[config.mk]
export PLATFORM = ihp-sg13g2
export DESIGN_NAME = tdc_line_sampler
export DESIGN_NICKNAME = d
export VERILOG_FILES = /design/src/rtl/tdc_line_sampler.sv
export SDC_FILE = /design/constraint.sdc
export NUM_CORES = 1
export LEC_CHECK = 0
export BUFFER_PORTS_ARGS = -buffer_cell sg13g2_buf_2
export CAP_MARGIN = 30
export CORE_UTILIZATION = 49
export CTS_BUF_LIST = sg13g2_buf_8 sg13g2_buf_16
export CTS_CLUSTER_DIAMETER = 50
export DETAILED_ROUTE_END_ITERATION = 8
export PLACE_DENSITY = 0.9
export SETUP_SLACK_MARGIN = 0.15
export SKIP_CTS_REPAIR_TIMING = 1
export SYNTH_ARGS = -nofsm -noshare
export SYNTH_HDL_FRONTEND = slang
export SYNTH_SLANG_ARGS = --single-unit
[constraint.sdc]
create_clock -name clk -period 1.3 [get_ports clk]
set_input_delay 0.065 -clock clk [delete_from_list [all_inputs] [get_ports clk]]
set_output_delay 0.065 -clock clk [all_outputs]
set_load 0.1 [all_outputs]
[src/rtl/tdc_line_sampler.sv]
// tdc_line_sampler: tapped delay line, 2-flop tap sampling, capture FSM and thermometer encoder
module tdc_line_sampler #(
  parameter int    N        = 64,
  parameter string DL_TYPE  = "DMUX",
  parameter string ENC_MODE = "EDGE",
  parameter int    TIMEOUT  = 255
) (
  input  logic                   clk,
  input  logic                   rst_n,
  input  logic                   pulse_i,
  input  logic                   arm_i,
  input  logic                   ready_i,
  output logic                   valid_o,
  output logic [$clog2(N+1)-1:0] result_o,
  output logic [N-1:0]           raw_o,
  output logic                   ovf_o,
  output logic                   tmo_o,
  output logic                   busy_o
);
  localparam int RW = $clog2(N+1);
  localparam logic [1:0] S_IDLE  = 2'd0;
  localparam logic [1:0] S_ARMED = 2'd1;
  localparam logic [1:0] S_ENC   = 2'd2;
  localparam logic [1:0] S_VALID = 2'd3;

  if (N < 8 || N > 256) begin : g_bad_n
    $error("tdc_line_sampler: N must be in 8..256");
  end
  if (DL_TYPE != "DMUX" && DL_TYPE != "DBUF") begin : g_bad_dl
    $error("tdc_line_sampler: DL_TYPE must be DMUX or DBUF");
  end
  if (ENC_MODE != "EDGE" && ENC_MODE != "COUNT") begin : g_bad_enc
    $error("tdc_line_sampler: ENC_MODE must be EDGE or COUNT");
  end
  if (TIMEOUT < 1 || TIMEOUT > 65535) begin : g_bad_to
    $error("tdc_line_sampler: TIMEOUT must be in 1..65535");
  end

  logic [1:0]    state;
  logic [N-1:0]  tap, s1, s2, cap;
  logic [15:0]   tcnt;
  logic [N+1:0]  ext;
  logic [RW-1:0] enc, pop, code;

  // Each cell owns its output net so the chain is a plain DAG of separate signals
  for (genvar k = 0; k < N; k++) begin : g_cell
    logic d, t;
    if (k == 0) begin : g_head
      assign d = pulse_i;
    end else begin : g_link
      assign d = g_cell[k-1].t;
    end
    if (DL_TYPE == "DMUX") begin : g_mux
      assign t = d ? 1'b1 : 1'b0;
    end else begin : g_buf
      assign t = d;
    end
    assign tap[k] = t;
  end

  assign busy_o  = state != S_IDLE;
  assign valid_o = state == S_VALID;
  assign code    = (ENC_MODE == "COUNT") ? pop : enc;

  // Encoder: majority-filtered first-zero search and raw popcount over the capture
  always_comb begin
    ext = {1'b0, cap, 1'b1};
    enc = RW'(N);
    pop = '0;
    for (int i = N - 1; i >= 0; i--)
      if (!((ext[i] & ext[i+1]) | (ext[i] & ext[i+2]) | (ext[i+1] & ext[i+2]))) enc = RW'(i);
    for (int i = 0; i < N; i++)
      pop = pop + RW'(cap[i]);
  end

  // Two-flop synchroniser on every tap
  always_ff @(posedge clk or negedge rst_n) begin
    if (!rst_n) begin
      s1 <= '0;
      s2 <= '0;
    end else begin
      s1 <= tap;
      s2 <= s1;
    end
  end

  // Measurement FSM: arm, wait for hit or timeout, encode, hold until accepted
  always_ff @(posedge clk or negedge rst_n) begin
    if (!rst_n) begin
      state    <= S_IDLE;
      cap      <= '0;
      tcnt     <= '0;
      result_o <= '0;
      raw_o    <= '0;
      ovf_o    <= 1'b0;
      tmo_o    <= 1'b0;
    end else begin
      case (state)
        S_IDLE: if (arm_i) begin
          state <= S_ARMED;
          tcnt  <= '0;
          tmo_o <= 1'b0;
        end
        S_ARMED: if (s2[0]) begin
          cap   <= s2;
          state <= S_ENC;
        end else if (tcnt == 16'(TIMEOUT - 1)) begin
          cap      <= '0;
          result_o <= '0;
          raw_o    <= '0;
          ovf_o    <= 1'b0;
          tmo_o    <= 1'b1;
          state    <= S_VALID;
        end else begin
          tcnt <= tcnt + 16'd1;
        end
        S_ENC: begin
          result_o <= code;
          raw_o    <= cap;
          ovf_o    <= &cap;
          state    <= S_VALID;
        end
        default: if (ready_i) begin
          state <= arm_i ? S_ARMED : S_IDLE;
          tcnt  <= '0;
          if (arm_i) tmo_o <= 1'b0;
        end
      endcase
    end
  end
endmodule

[ihp-sg13g2_excerpts/config.mk]
# From ihp-sg13g2/config.mk (excerpt)
# A value set with ?= is a default, which the design's own settings replace.
export DONT_USE_CELLS += \
sg13g2_lgcp_1 \
sg13g2_sighold \
sg13g2_slgcp_1 \
sg13g2_dfrbp_2
export IO_PLACER_V ?= Metal2
export IO_PLACER_H ?= Metal3
export CORE_MARGIN ?= 17.5
export PLACE_DENSITY ?= 0.65
export MIN_ROUTING_LAYER    ?= Metal2
export MAX_ROUTING_LAYER    ?= Metal5
[ihp-sg13g2_excerpts/tech.lef]
# From ihp-sg13g2/lef/sg13g2_tech.lef (excerpt)
LAYER Metal1
  TYPE ROUTING ;
  DIRECTION HORIZONTAL ;
  PITCH 0.42 ;
  WIDTH 0.16 ;
END Metal1
LAYER Metal2
  TYPE ROUTING ;
  DIRECTION VERTICAL ;
  PITCH 0.48 ;
  WIDTH 0.20 ;
END Metal2
LAYER Metal3
  TYPE ROUTING ;
  DIRECTION HORIZONTAL ;
  PITCH 0.42 ;
  WIDTH 0.20 ;
END Metal3
LAYER Metal4
  TYPE ROUTING ;
  DIRECTION VERTICAL ;
  PITCH 0.48 ;
  WIDTH 0.20 ;
END Metal4
LAYER Metal5
  TYPE ROUTING ;
  DIRECTION HORIZONTAL ;
  PITCH 0.42 ;
  WIDTH 0.20 ;
END Metal5
# From ihp-sg13g2/lef/sg13g2_stdcell.lef (excerpt)
SITE CoreSite
  CLASS CORE ;
  SIZE 0.48 BY 3.78 ;
END CoreSite
[ihp-sg13g2_excerpts/setRC.tcl]
# From ihp-sg13g2/setRC.tcl (excerpt)
# kohm/um and pF/um, for estimates until the routed wires are extracted.
set_layer_rc -layer Metal2 -resistance 2.53519E-03 -capacitance 1.69121E-04
set_layer_rc -layer Metal3 -resistance 1.54329E-03 -capacitance 1.82832E-04
set_layer_rc -layer Metal4 -resistance 6.31424E-04 -capacitance 1.66454E-04
set_layer_rc -layer Metal5 -resistance 6.84051E-04 -capacitance 8.57431E-05
set_wire_rc -signal -resistance 2.07259E-03 -capacitance 1.73072E-04
set_wire_rc -clock -resistance 2.48603E-03 -capacitance 1.44812E-04
[ihp-sg13g2_excerpts/cells.lib]
/* Excerpt of the cell library that the flow read, with its values unchanged. Cells: for some kinds
   of gate, the type with the most instances after synthesis of run 1. Some cells of the worst setup
   path after layout of run 1 are included. Some of that path's arcs have their delay table, with
   only the index points near the path's slews and loads. Where several tables fit an arc's edges,
   the slowest sets its delay; tables that set no delay on this path are left out. Everything else
   is left out. */
/* ihp-sg13g2/lib/sg13g2_stdcell_typ_1p20V_25C.lib */
library (sg13g2_stdcell_typ_1p20V_25C) {
  delay_model : table_lookup;
  capacitive_load_unit (1,pf);
  leakage_power_unit : "1pW";
  time_unit : "1ns";
  voltage_unit : "1V";
  nom_temperature : 25;
  nom_voltage : 1.2;
  operating_conditions (sg13g2_stdcell_typ_1p20V_25C) {
    process : 1;
    temperature : 25;
    voltage : 1.2;
  }
  lu_table_template (TIMING_DELAY_7x7ds1) {
    variable_1 : input_net_transition;
    variable_2 : total_output_net_capacitance;
  }
  cell (sg13g2_a21o_1) {
    area : 12.7008;
    pin (X) {
      direction : "output";
      function : "((A1*A2)+B1)";
      timing () {
        related_pin : "A2";
        timing_sense : positive_unate;
        timing_type : combinational;
        when : "!B1";
        cell_fall (TIMING_DELAY_7x7ds1) {
          index_1 ("0.0186, 0.0966");
          index_2 ("0.001, 0.0234");
          values ( \
            "0.100553, 0.165033", \
            "0.131804, 0.196942" \
          );
        }
      }
    }
    pin (A1) {
      direction : "input";
      capacitance : 0.00271758;
    }
    pin (A2) {
      direction : "input";
      capacitance : 0.00280734;
    }
    pin (B1) {
      direction : "input";
      capacitance : 0.00263163;
    }
  }
  cell (sg13g2_buf_1) {
    area : 7.2576;
    cell_leakage_power : 110.317;
    pin (X) {
      direction : "output";
      function : "A";
    }
    pin (A) {
      direction : "input";
      capacitance : 0.00226339;
    }
  }
  cell (sg13g2_buf_2) {
    area : 9.072;
    pin (X) {
      direction : "output";
      function : "A";
      timing () {
        related_pin : "A";
        timing_sense : positive_unate;
        timing_type : combinational;
        cell_fall (TIMING_DELAY_7x7ds1) {
          index_1 ("0.0966, 0.174");
          index_2 ("0.001, 0.0468");
          values ( \
            "0.0973287, 0.160149", \
            "0.121182, 0.185907" \
          );
        }
      }
    }
    pin (A) {
      direction : "input";
      capacitance : 0.00261926;
    }
  }
  cell (sg13g2_dfrbpq_1) {
    area : 48.9888;
    cell_leakage_power : 510.516;
    pin (Q) {
      direction : "output";
      function : "IQ";
    }
    pin (CLK) {
      direction : "input";
      capacitance : 0.00276968;
    }
    pin (D) {
      direction : "input";
      capacitance : 0.00141962;
    }
    pin (RESET_B) {
      direction : "input";
      capacitance : 0.00508666;
    }
    ff (IQ,IQN) {
      clear : "RESET_B'";
      clocked_on : "CLK";
      next_state : "D";
    }
  }
  cell (sg13g2_nand2_1) {
    area : 7.2576;
    cell_leakage_power : 81.2456;
    pin (Y) {
      direction : "output";
      function : "!(A*B)";
    }
    pin (A) {
      direction : "input";
      capacitance : 0.00288593;
    }
    pin (B) {
      direction : "input";
      capacitance : 0.00297812;
    }
  }
  cell (sg13g2_nand4_1) {
    area : 10.8864;
    pin (Y) {
      direction : "output";
      function : "!(A*B*C*D)";
      timing () {
        related_pin : "B";
        timing_sense : negative_unate;
        timing_type : combinational;
        cell_fall (TIMING_DELAY_7x7ds1) {
          index_1 ("0.0186, 0.0966, 0.174");
          index_2 ("0.001, 0.0234");
          values ( \
            "0.0712232, 0.249198", \
            "0.0971045, 0.281225", \
            "0.115536, 0.311595" \
          );
        }
      }
    }
    pin (A) {
      direction : "input";
      capacitance : 0.00287103;
    }
    pin (B) {
      direction : "input";
      capacitance : 0.00301034;
    }
    pin (C) {
      direction : "input";
      capacitance : 0.00302907;
    }
    pin (D) {
      direction : "input";
      capacitance : 0.00299934;
    }
  }
  cell (sg13g2_nor4_2) {
    area : 21.7728;
    pin (Y) {
      direction : "output";
      function : "!(A+B+C+D)";
      timing () {
        related_pin : "C";
        timing_sense : negative_unate;
        timing_type : combinational;
        cell_rise (TIMING_DELAY_7x7ds1) {
          index_1 ("0.0186, 0.0966");
          index_2 ("0.001, 0.0468, 0.078");
          values ( \
            "0.0914896, 0.366506, 0.550948", \
            "0.115165, 0.392629, 0.577629" \
          );
        }
      }
    }
    pin (A) {
      direction : "input";
      capacitance : 0.00575888;
    }
    pin (B) {
      direction : "input";
      capacitance : 0.00571716;
    }
    pin (C) {
      direction : "input";
      capacitance : 0.00567206;
    }
    pin (D) {
      direction : "input";
      capacitance : 0.00553397;
    }
  }
  cell (sg13g2_o21ai_1) {
    area : 9.072;
    cell_leakage_power : 126.64;
    pin (Y) {
      direction : "output";
      function : "!((A1+A2)*B1)";
    }
    pin (A1) {
      direction : "input";
      capacitance : 0.00337155;
    }
    pin (A2) {
      direction : "input";
      capacitance : 0.0033406;
    }
    pin (B1) {
      direction : "input";
      capacitance : 0.00320963;
    }
  }
}
After elaboration in Yosys (flattened, before gate mapping) --
Index checks and enable logic that the tools add are counted.
Cells by class: equal/unequal tests 9, bitwise logic cells 252, muxes and demuxes 154, add/subtract/negate cells 1, reduce and logical (&&, ||, !) cells 12
Operators by type and width (count):
- two-way mux 7 bit | 66
- two-way mux 64 bit | 3
- case mux 64 bit (2 select lines) | 1
- bitwise OR 1 bit | 126
- AND 1 bit | 125
- two-way mux 1 bit | 71
- two-way mux 16 bit | 4
- AND reduction 64 bit | 1
- case mux 16 bit (3 select lines) | 1
- adder 16 x 1 -> 16 bit, second input constant | 1
- == test 16 x 8 -> 1 bit, second input constant | 1
- case mux 7 bit (2 select lines) | 1
- two-way mux 2 bit | 4
- != test 2 bit, second input constant | 4
- case mux 2 bit (3 select lines) | 1
- AND reduction 3 bit | 2
- nonzero test 2 bit | 3
- AND reduction 5 bit | 1
- == test 2 bit, second input constant | 2
- AND reduction 4 bit | 1
- nonzero test 4 bit | 1
- != test 3 bit, second input constant | 1
- case mux 1 bit (3 select lines) | 1
- nonzero test 3 bit | 1
- other kinds (5) | 5
Storage, ports and cells: bits in registers 283, input bits 5

Longest topological paths before layout --
Gate-level depths: netlist of run 1.
word-level depth 67, gate-level depth with buffers 8, gate-level depth less buffers 5

Least setup slack after synthesis of run 1 --
No wires, ideal clock.
path type reg2reg, start register state[1], end register tcnt[4], data required time 1.176 ns, path slack -0.127 ns, cell stages (with the launch flop) 9, arrival time 1.303 ns, clock period less this slack 1.427 ns, cell sequence dfrbpq_1 -> buf_2 -> and2_1 -> nand2_1 -> and2_1 -> buf_4 -> buf_2 -> o21ai_1 -> o21ai_1
Between the ends: word-level cells in the longest chain between the ends 3, elaborated cells between the ends (all ways) 10, classes of those cells 5 x eq/ne; 1 x mux; 1 x bitwise; 3 x reduce/logical
RTL lines:
- start, declared | RTL line 39 | logic [1:0] state;
- start signal, assigned | RTL line 124 | state <= arm_i ? S_ARMED : S_IDLE;
- == test 2 x 1 -> 1 bit (tied with other cells) | RTL line 98 | case (state)
- != test 2 bit (no line) (tied with other cells)
- AND reduction 5 bit (no line)
- end signal, assigned | RTL line 115 | tcnt <= tcnt + 16'd1;
- end, declared | RTL line 41 | logic [15:0] tcnt;
Several ways; a longest one is shown, not always the timed one. A chain may end at the register's enable or synchronous reset.

Worst setup path in the final report of run 1 --
start register tcnt[5], end register tcnt[15]
Between the ends: word-level cells in the longest chain between the ends 4, elaborated cells between the ends (all ways) 7, classes of those cells 1 x add/sub; 2 x eq/ne; 3 x mux; 1 x reduce/logical
RTL lines:
- adder 16 x 1 -> 16 bit | RTL line 115
- two-way mux 16 bit | RTL line 107 | end else if (tcnt == 16'(TIMEOUT - 1)) begin
- two-way mux 16 bit | RTL line 104 | S_ARMED: if (s2[0]) begin
- case mux 16 bit (3 select lines) | RTL line 98
Several ways; a longest one is shown, not always the timed one. The select of a mux whose other input is x is not followed.

The excerpt's cells in the synthesized netlist of run 1 --
Instances and area:
- buf_1 | count 72, area 522.5 um^2
- o21ai_1 | count 26, area 235.9 um^2
- dfrbpq_1 | count 25, area 1224.7 um^2
- nand2_1 | count 20, area 145.2 um^2
- nand4_1 | count 9, area 98.0 um^2
- a21o_1 | count 3, area 38.1 um^2
- buf_2 | count 2, area 18.1 um^2
- nor4_2 | count 1, area 21.8 um^2
- other types (19) | count 64, area 580.6 um^2
- all cells | count 222, area 2884.9 um^2

Worst setup path after layout of run 1, arc by arc --
Extracted parasitics: loads include the wires, and delays are computed at the effective capacitance, not at the whole load.
Start of the path: path type reg2reg, launch clock arrival 0.1423 ns
Arc by arc:
- dfrbpq_2 | timing arc CLK to Q, edge in and out rise to rise, wire delay to the input 0.0000 ns, slew at the input 0.0292 ns, load 0.0201 pF, cell delay 0.2025 ns, arrival at the output 0.3449 ns
- nand4_1 | timing arc B to Y, edge in and out rise to fall, wire delay to the input 0.0001 ns, slew at the input 0.0531 ns, load 0.0127 pF, cell delay 0.1770 ns, arrival at the output 0.5219 ns
- buf_2 | timing arc A to X, edge in and out fall to fall, wire delay to the input 0.0002 ns, slew at the input 0.1701 ns, load 0.0142 pF, cell delay 0.1386 ns, arrival at the output 0.6606 ns
- nor4_2 | timing arc C to Y, edge in and out fall to rise, wire delay to the input 0.0001 ns, slew at the input 0.0386 ns, load 0.0134 pF, cell delay 0.1722 ns, arrival at the output 0.8329 ns
- nand3_1 | timing arc B to Y, edge in and out rise to fall, wire delay to the input 0.0001 ns, slew at the input 0.1852 ns, load 0.0103 pF, cell delay 0.1645 ns, arrival at the output 0.9976 ns
- a21o_1 | timing arc A1 to X, edge in and out fall to fall, wire delay to the input 0.0001 ns, slew at the input 0.1212 ns, load 0.0058 pF, cell delay 0.1423 ns, arrival at the output 1.1400 ns
- a21o_1 | timing arc A2 to X, edge in and out fall to fall, wire delay to the input 0.0001 ns, slew at the input 0.0352 ns, load 0.0067 pF, cell delay 0.1237 ns, arrival at the output 1.2637 ns
End of the path: arrival time 1.2638 ns, data required time 1.3255 ns, path slack 0.0617 ns

==> results of run 1 <==
## metal layers
layer | GRT usage, % | vias to the layer above
Metal4 | 0 | 6
Metal2 | 20.27 | 745
Metal3 | 8.411 | 72
Metal5 | 0 | -
Metal1 | - | 794
## state kept, by name (all words and copies together), names as in the netlist
register / count
s1: 1
tcnt: 16
s2: 1
result_o: 1
tmo_o: 1
state: 2
ovf_o: 1
raw_o: 1
cap: 1
## worst max-delay path: cells and delay by family, from the launching register on
kind | cells | cell delay, ps
simple gates | 3 | 510
flops | 1 | 200
compound gates | 2 | 260
buf+inv | 1 | 140
## final timing paths
path | from | endpoint | slack, ps | depth (start not counted)
max in group asynchronous | rst_n | cap[62] | 840 | 2
worst min register to register | s1[62] | s2[62] | 190 | 0
worst min-delay path | arm_i | state[0] | 160 | 3
worst max register to register | tcnt[5] | tcnt[15] | 60 | 6
min in group asynchronous | rst_n | tcnt[1] | 170 | 1
worst max-delay path | tcnt[5] | tcnt[15] | 60 | 6
## cell usage in the layout (no fill, tap or decap)
master,netlist,layout
dlygate4sd3_1,0,1
nor4_1,4,3
tielo,1,5
a22oi_1,1,1
or3_2,1,1
inv_1,9,11
and4_2,0,1
nor3_1,4,4
dfrbpq_2,0,7
nor2_2,1,1
buf_8,0,7
inv_2,0,1
buf_1,72,24
nand2_1,20,19
nor2_1,11,11
dfrbpq_1,25,18
a21o_1,3,3
nand3_1,6,6
nor4_2,1,2
nand2b_1,3,3
or2_1,1,1
nand4_1,9,9
buf_4,1,7
a21oi_1,10,10
nor3_2,1,1
nand2_2,0,1
o21ai_1,26,26
buf_16,0,14
mux2_1,1,1
and3_1,2,2
and2_2,0,2
and2_1,5,3
buf_2,2,64
or3_1,1,1
## where the power goes
part	total, uW	switching [uW]	internal (uW)
clock	486	195	291
combinational	3950	2940	1010
sequential	1210	67.9	1140
## layout make-up
type	instances	area share, %
clock buffers	5	2.889
clock inverters	3	0.4000
inverters	9	1.244
multi-input cells	112	26.18
flip-flops and latches	25	30.31
tie cells	5	0.8889
repair buffers	112	38.09
## per-stage QoR
stage	setup TNS, ps	util (%)	hold WS, ps
after floorplan	0	-	97.23
after global placement	0	60.81	157.1
after detailed placement	0	60.81	158.4
after CTS	-127.0	63.26	3.465
after global routing	0	74.48	162.5
final	0	74.48	159.5
## cells by family after synthesis
family                 Yosys count  synth area share [%]
flip-flops                      25                 42.45
AND/OR/NAND/NOR                 71                 22.70
AO/OA/AOI/OAI                   40                 13.02
other                            1                0.2516
multiplexers                     1                0.6289
buffers and inverters           84                 20.94
==> impl_metrics.csv, run 1 <==
group,metric,value,unit
floorplanning,die_w,111.7,um
sta,drv_fanout,0,
global_routing,grt_usage,6.787,%
critical_path,crit_arrival,1260,ps
placement,post_dp_cell_area,0.003333,mm^2
cells_and_area,fillerInstances,206,
placement,placed_cells,250,
synth,synth_commonest_cells,"72 x buf_1, 26 x o21ai_1, 25 x dfrbpq_1",
placement,routabilityCongestion,0.4478,
power,power,5645,uW
critical_path,path_max_fanout,5,
route,drtAntennaViolNets,0,
cells_and_area,diodes,0,
clocking,cts_root_buf,"buf_8",
sta,period_minus_slack,1238,ps
synth,synth.most_common_cell,"buf_1",
route,wl_metal2,4.627,mm
floorplanning,rows,19,
power,total_leakage_power,0.1323,uW
cells_and_area,finalNonFillerCells,271,
route,drt-pass1-iter-count,4,
route,wl,7.529,mm
critical_path,critPathMostFrequentCell,"a21o_1",
hold_path,hold_class,"input port to flop",
sta,tightest_slew,263.8,ps
synth,yosysTopAreaCell,"dfrbpq_1",
global_routing,antenna_found_initial,0,
floorplanning,ios,80,
critical_path,path_class,"flop to flop",
clocking,cts_buffers,5,
power,max-vdd-ir-drop,10.10,mV
sta,rsz0062_at_grt,"yes",
critical_path,slowest_stage,"dfrbpq_2",
floorplanning,die_area,0.01248,mm^2
sta,fmax,807.6,MHz
clocking,path_clk_slew,30,ps
cells_and_area,syn2layout_area_growth,41.51,%
synth,yosysUniqueCellTypes,27,
synth,synth.area.top_cells,"dfrbpq_1 42%, buf_1 18%, o21ai_1 8.2%",
floorplanning,core_area,0.005481,mm^2
route,wl_per_cell,27.78,um
cells_and_area,drive_gt1_share,40.22,%
synth,yosysTopAreaCellShare,42.45,%
sta,hold_violations,0,
critical_path,crit_chain,"nand4_1, buf_2, nor4_2, nand3_1, a21o_1, a21o_1",
floorplanning,dieHeight,111.7,um
global_routing,grt_overflow,0,
cells_and_area,multiInputGateArea,0.001069,mm^2
route,drc,0,
route,vias_per_cell,5.967,
critical_path,critical_path_required,1330,ps
route,top_layer,"Metal5",
synth,syn_area_per_cell,13.00,um^2
placement,portBuffers,74,
synth,synth_area,0.002885,mm^2
cells_and_area,regArea,0.001237,mm^2
sta,setup_violations,0,
global_routing,grt_start_max_net_pins,9,
route,wl_metal3,2.564,mm
sta,post-route-period-util,95.25,%
sta,slew_violations,0,
floorplanning,start_util,52.63,%
placement,pre_cts_slack,121.4,ps
route,drt_iter0_markers,141,
synth,synth-seq-cells,25,
critical_path,start_kind,"flop",
cells_and_area,fin_area,0.004082,mm^2
critical_path,cp-end-kind,"flop",
synth,synth_flop_cell,"dfrbpq_1",
placement,hpwl,4.887,mm
job,drv_cap,0,
synth,netlist_instances,222,
clocking,cts_tree,"built",
route,route.metal4.wl,290,um
clocking,clock_latency,140,ps
sta,slew_headroom,89.48,%
cells_and_area,nNetsFinal,275,
clocking,cts.htree.levels,2,
clocking,cts.sinks,25,
floorplanning,n_tap_cell,0,
status,run_status,"finished clean",
synth,seq_area_frac_synth,42.45,%
global_routing,grt_pass1_vias,1360,
global_routing,grt_pass1_wl,9.388,mm
power,power_density,1383,mW/mm^2
critical_path,slowest_delay,200,ps
synth,yosysWarnings,1,
route,vias,1617,
clocking,clk_path_buf_depth,2,
sta,skew,1.798,ps
sta,setup_ws,61.69,ps
(Power assumes the default switching activity.)
==> run 2: changes to the inputs <==
- CORE_UTILIZATION: 49 -> 44
- PLACE_DENSITY: 0.9 -> 0.86
- clock period: 1.3 -> 1.1 ns (I/O delays scaled with it)
==> impl_metrics.csv, run 2 (synthesized netlist as in run 1, its figures left out) <==
group,metric,value,unit
floorplanning,rows,21,
placement,placed_cells,264,
power,max-vdd-ir-drop,13.34,mV
sta,period_minus_slack,1149,ps
cells_and_area,diodes,0,
cells_and_area,fin_area,0.004409,mm^2
critical_path,critPathBufInv,3,
status,run_status,"finished with violations",
global_routing,antenna_found_initial,0,
sta,rsz0062_at_grt,"yes",
sta,slew_violations,0,
global_routing,grt_pass1_wl,10.00,mm
route,drc,0,
route,vias_per_cell,5.550,
power,total_leakage_power,0.1711,uW
cells_and_area,regArea,0.001243,mm^2
sta,tightest_slew,232.6,ps
cells_and_area,fillerInstances,282,
sta,slew_headroom,90.72,%
route,vias,1604,
route,drt_iter0_markers,168,
clocking,cts_buffers,5,
critical_path,critical_path_required,1120,ps
cells_and_area,multiInputGateArea,0.001100,mm^2
placement,hpwl,5.188,mm
cells_and_area,top_register,"tcnt",
cells_and_area,reg_top3,"tcnt (16), state (2)",
critical_path,rrSetupSlack,-50,ps
sta,drv_fanout,0,
critical_path,start_kind,"flop",
clocking,cts.sinks,25,
critical_path,r2r_end,"tcnt[13]",
cells_and_area,drive_gt1_share,43.60,%
floorplanning,ios,80,
cells_and_area,final_common_cell,"buf_2",
global_routing,grt_pass1_vias,1475,
clocking,clk_path_buf_depth,2,
sta,hold_slack,105.7,ps
clocking,clock_latency,150,ps
placement,routabilityCongestion,0.5950,
floorplanning,die_area,0.01345,mm^2
sta,setup_ws,-48.68,ps
global_routing,grt_overflow,0,
route,drt-pass1-iter-count,4,
critical_path,cp-end-kind,"flop",
critical_path,crit_chain,"nand4_1, buf_2, nor4_2, buf_2, buf_1, nor2_1, o21ai_1, o21ai_1",
power,power_density,1576,mW/mm^2
sta,post-route-period-util,104.4,%
clocking,cts_tree,"built",
job,drv_cap,0,
global_routing,grt_start_max_net_pins,9,
clocking,path_clk_slew,30,ps
placement,post_dp_cell_area,0.003456,mm^2
placement,portBuffers,74,
sta,setup_tns,-111.0,ps
floorplanning,dieHeight,116.0,um
route,drtAntennaViolNets,0,
critical_path,r2r_cells,8,
critical_path,path_delay_family,"buffers and inverters",
route,wl_per_cell,25.35,um
hold_path,hold_class,"input port to asynchronous set/reset pin",
clocking,cts_root_buf,"buf_8",
sta,hold_violations,0,
cells_and_area,nNetsFinal,293,
critical_path,slowest_delay,190,ps
floorplanning,n_tap_cell,0,
sta,setup_violations,4,
critical_path,path_max_fanout,3,
sta,fmax,870.6,MHz
clocking,cts.htree.levels,2,
cells_and_area,final_cell_mix,"61 x buf_2, 35 x buf_1, 26 x o21ai_1, 17 x buf_8, 16 x nand2_1",
floorplanning,die_w,116.0,um
sta,skew,2.832,ps
critical_path,slowest_stage,"dfrbpq_2",
cells_and_area,largest_reg_flops,16,
floorplanning,core_area,0.006401,mm^2
floorplanning,start_util,45.07,%
route,wl,7.327,mm
critical_path,crit_arrival,1170,ps
status,violations,"setup timing",
critical_path,reg2reg_from,"tcnt[6]",
cells_and_area,syn2layout_area_growth,52.83,%
critical_path,path_class,"flop to flop",
global_routing,grt_usage,6.513,%
cells_and_area,finalNonFillerCells,289,
power,power,6949,uW
==> run 2: per-stage QoR <==
step	utilization (%)	setup WS (ps)
2_1_floorplan	-	-53.55
3_3_place_gp	54.00	44.90
3_5_place_dp	54.00	-26.78
4_1_cts	56.09	-66.19
5_1_grt	68.88	-104.3
6_report	68.88	-48.68
==> run 2: routing by layer <==
layer,GRT usage [%],wire length (um)
Metal5,0,0
Metal4,0,151
Metal3,11.04,3574
Metal2,15.56,3601
==> run 2: power by group <==
| group | switching, uW | internal, uW |
|---|---|---|
| logic | 3530 | 1430 |
| registers | 62.3 | 1360 |
| clock network | 228 | 344 |
| total | 3820 | 3130 |
==> run 2: worst max-delay path by stage <==
stage	depth (start not counted)	end	from	slack [ps]
2_1_floorplan	7	tcnt[6]	state[1]	-50
4_1_cts	7	raw_o[6]	raw_o[0]	-70
3_5_place_dp	6	tcnt[15]	tcnt[7]	-30
3_3_place_gp	6	tcnt[15]	tcnt[6]	40
6_report	8	tcnt[13]	tcnt[6]	-50
5_1_grt	6	tmo_o	tcnt[5]	-100
==> run 2: cell type report <==
class,instances,share of cell area [%]
clock buffers,5,2.675
clock inverters,3,0.3704
inverters,9,1.193
multi-input cells,112,24.94
flip-flops and latches,25,28.19
tie cells,5,0.8230
repair buffers,130,41.81
==> run 3: changes to the inputs <==
- SKIP_CTS_REPAIR_TIMING: 1 -> unset
==> impl_metrics.csv, run 3 (synthesized netlist as in run 1, its figures left out) <==
group,metric,value,unit
status,run_status,"finished with violations",
status,violations,"setup timing",
sta,rsz0062_at_grt,"yes",
route,vias,1611,
power,power,7053,uW
floorplanning,die_w,116.0,um
power,total_leakage_power,0.1679,uW
placement,pre_cts_slack,-26.78,ps
route,wl_metal3,3.735,mm
floorplanning,die_area,0.01345,mm^2
sta,skew,2.372,ps
floorplanning,start_util,45.07,%
sta,slew_violations,0,
job,drv_cap,0,
critical_path,start_kind,"flop",
clocking,clock_latency,150,ps
cells_and_area,drive_gt1_share,44.52,%
sta,fmax,848.4,MHz
global_routing,grt_pass1_wl,10.51,mm
critical_path,crit_arrival,1210,ps
route,wl_metal2,3.664,mm
cells_and_area,diodes,0,
global_routing,grt_usage,6.934,%
hold_path,hold_class,"input port to asynchronous set/reset pin",
cells_and_area,top_register,"tcnt",
sta,post-route-period-util,107.2,%
sta,hold_violations,0,
placement,portBuffers,74,
power,power_density,1562,mW/mm^2
clocking,path_clk_slew,30,ps
critical_path,critical_path_required,1130,ps
route,drtAntennaViolNets,0,
route,wl_per_cell,25.71,um
sta,slew_headroom,90.96,%
route,drt_iter0_markers,137,
global_routing,grt_start_max_net_pins,9,
cells_and_area,syn2layout_area_growth,56.48,%
floorplanning,dieHeight,116.0,um
route,drc,0,
critical_path,cp-end-kind,"flop",
floorplanning,ios,80,
global_routing,grt_pass1_vias,1490,
sta,hold_slack,104.4,ps
clocking,cts_root_buf,"buf_8",
clocking,cts.htree.levels,2,
route,route.metal4.wl,106,um
power,max-vdd-ir-drop,13.29,mV
route,drt-pass1-iter-count,4,
global_routing,antenna_found_initial,0,
floorplanning,core_area,0.006401,mm^2
cells_and_area,reg_top3,"tcnt (16), state (2)",
sta,setup_ws,-78.71,ps
sta,drv_fanout,0,
clocking,cts_buffers,5,
route,wl,7.506,mm
clocking,cts.sinks,25,
global_routing,grt_overflow,0,
sta,period_minus_slack,1179,ps
cells_and_area,final_common_cell,"buf_2",
critical_path,path_max_fanout,2,
cells_and_area,fillerInstances,268,
floorplanning,rows,21,
placement,hpwl,5.188,mm
cells_and_area,largest_reg_flops,16,
clocking,cts_tree,"built",
route,top_layer,"Metal4",
route,vias_per_cell,5.517,
critical_path,path_class,"flop to flop",
cells_and_area,nNetsFinal,296,
placement,routabilityCongestion,0.5950,
sta,tightest_slew,226.6,ps
sta,setup_violations,3,
clocking,clk_path_buf_depth,2,
floorplanning,n_tap_cell,0,
cells_and_area,final_cell_mix,"49 x buf_2, 38 x buf_1, 26 x o21ai_1, 19 x buf_4, 17 x buf_8",
run 3: cell count changes in the layout (fill, tap and decap cells not counted), sizes merged:
cell | before | now
buf | 134 | 137
run 3: per-layer routing:
metal,track usage [%],vias up
Metal1,-,836
Metal2,16.47,760
Metal3,11.83,15
Metal4,0,0
Metal5,0,-
run 3: final cells by class:
type                            count  area, um^2  share of cell area [%]
Tie cell                            5       36.29                  0.8039
Clock inverter                      3       16.33                  0.3617
Clock buffer                        5       117.9                   2.613
Timing Repair Buffer              133        1931                   42.77
Inverter                            9       50.80                   1.125
Sequential cell                    25        1245                   27.57
Multi-Input combinational cell    112        1118                   24.76
run 3: final timing paths:
kind | start | depth (start not counted) | to | slack (ps)
worst max register to register | tcnt[6] | 6 | tcnt[15] | -80
worst min-delay path | rst_n | 1 | tcnt[1] | 100
worst max-delay path | tcnt[6] | 6 | tcnt[15] | -80
min in group clk | arm_i | 3 | state[0] | 110
max in group asynchronous | rst_n | 2 | state[1] | 700
worst min register to register | s1[62] | 0 | s2[62] | 190
run 3: power breakdown:
| part | internal, uW | switching (uW) |
|---|---|---|
| Clock | 344 | 228 |
| Combinational | 1510 | 3560 |
| Sequential | 1360 | 59.6 |
| Total | 3210 | 3840 |
run 3: metrics by stage:
stage                     area (um^2)  instances  setup TNS [ps]  utilization, %
after CTS                        4195        280               0           65.53
after detailed placement         3456        264          -28.01           54.00
final                            4514        292          -118.7           70.52
after global placement           3456        264               0           54.00
after floorplan                  3088        226          -535.2               -
after global routing             4514        292          -706.1           70.52
run 3: timing repair:
action	in CTS	in global routing
hold endpoints to repair	1	0
setup endpoints to repair	51	47
setup buffers	7	12
pin swaps	23	11
hold buffers	1	0
resized for setup	70	31
run 3: worst max-delay path, cell delays in order (launching register included):
cell,delay [ps]
dfrbpq_2,180
nand4_1,180
buf_2,140
nor4_2,120
nand3_1,180
a21o_1,150
a21o_1,110
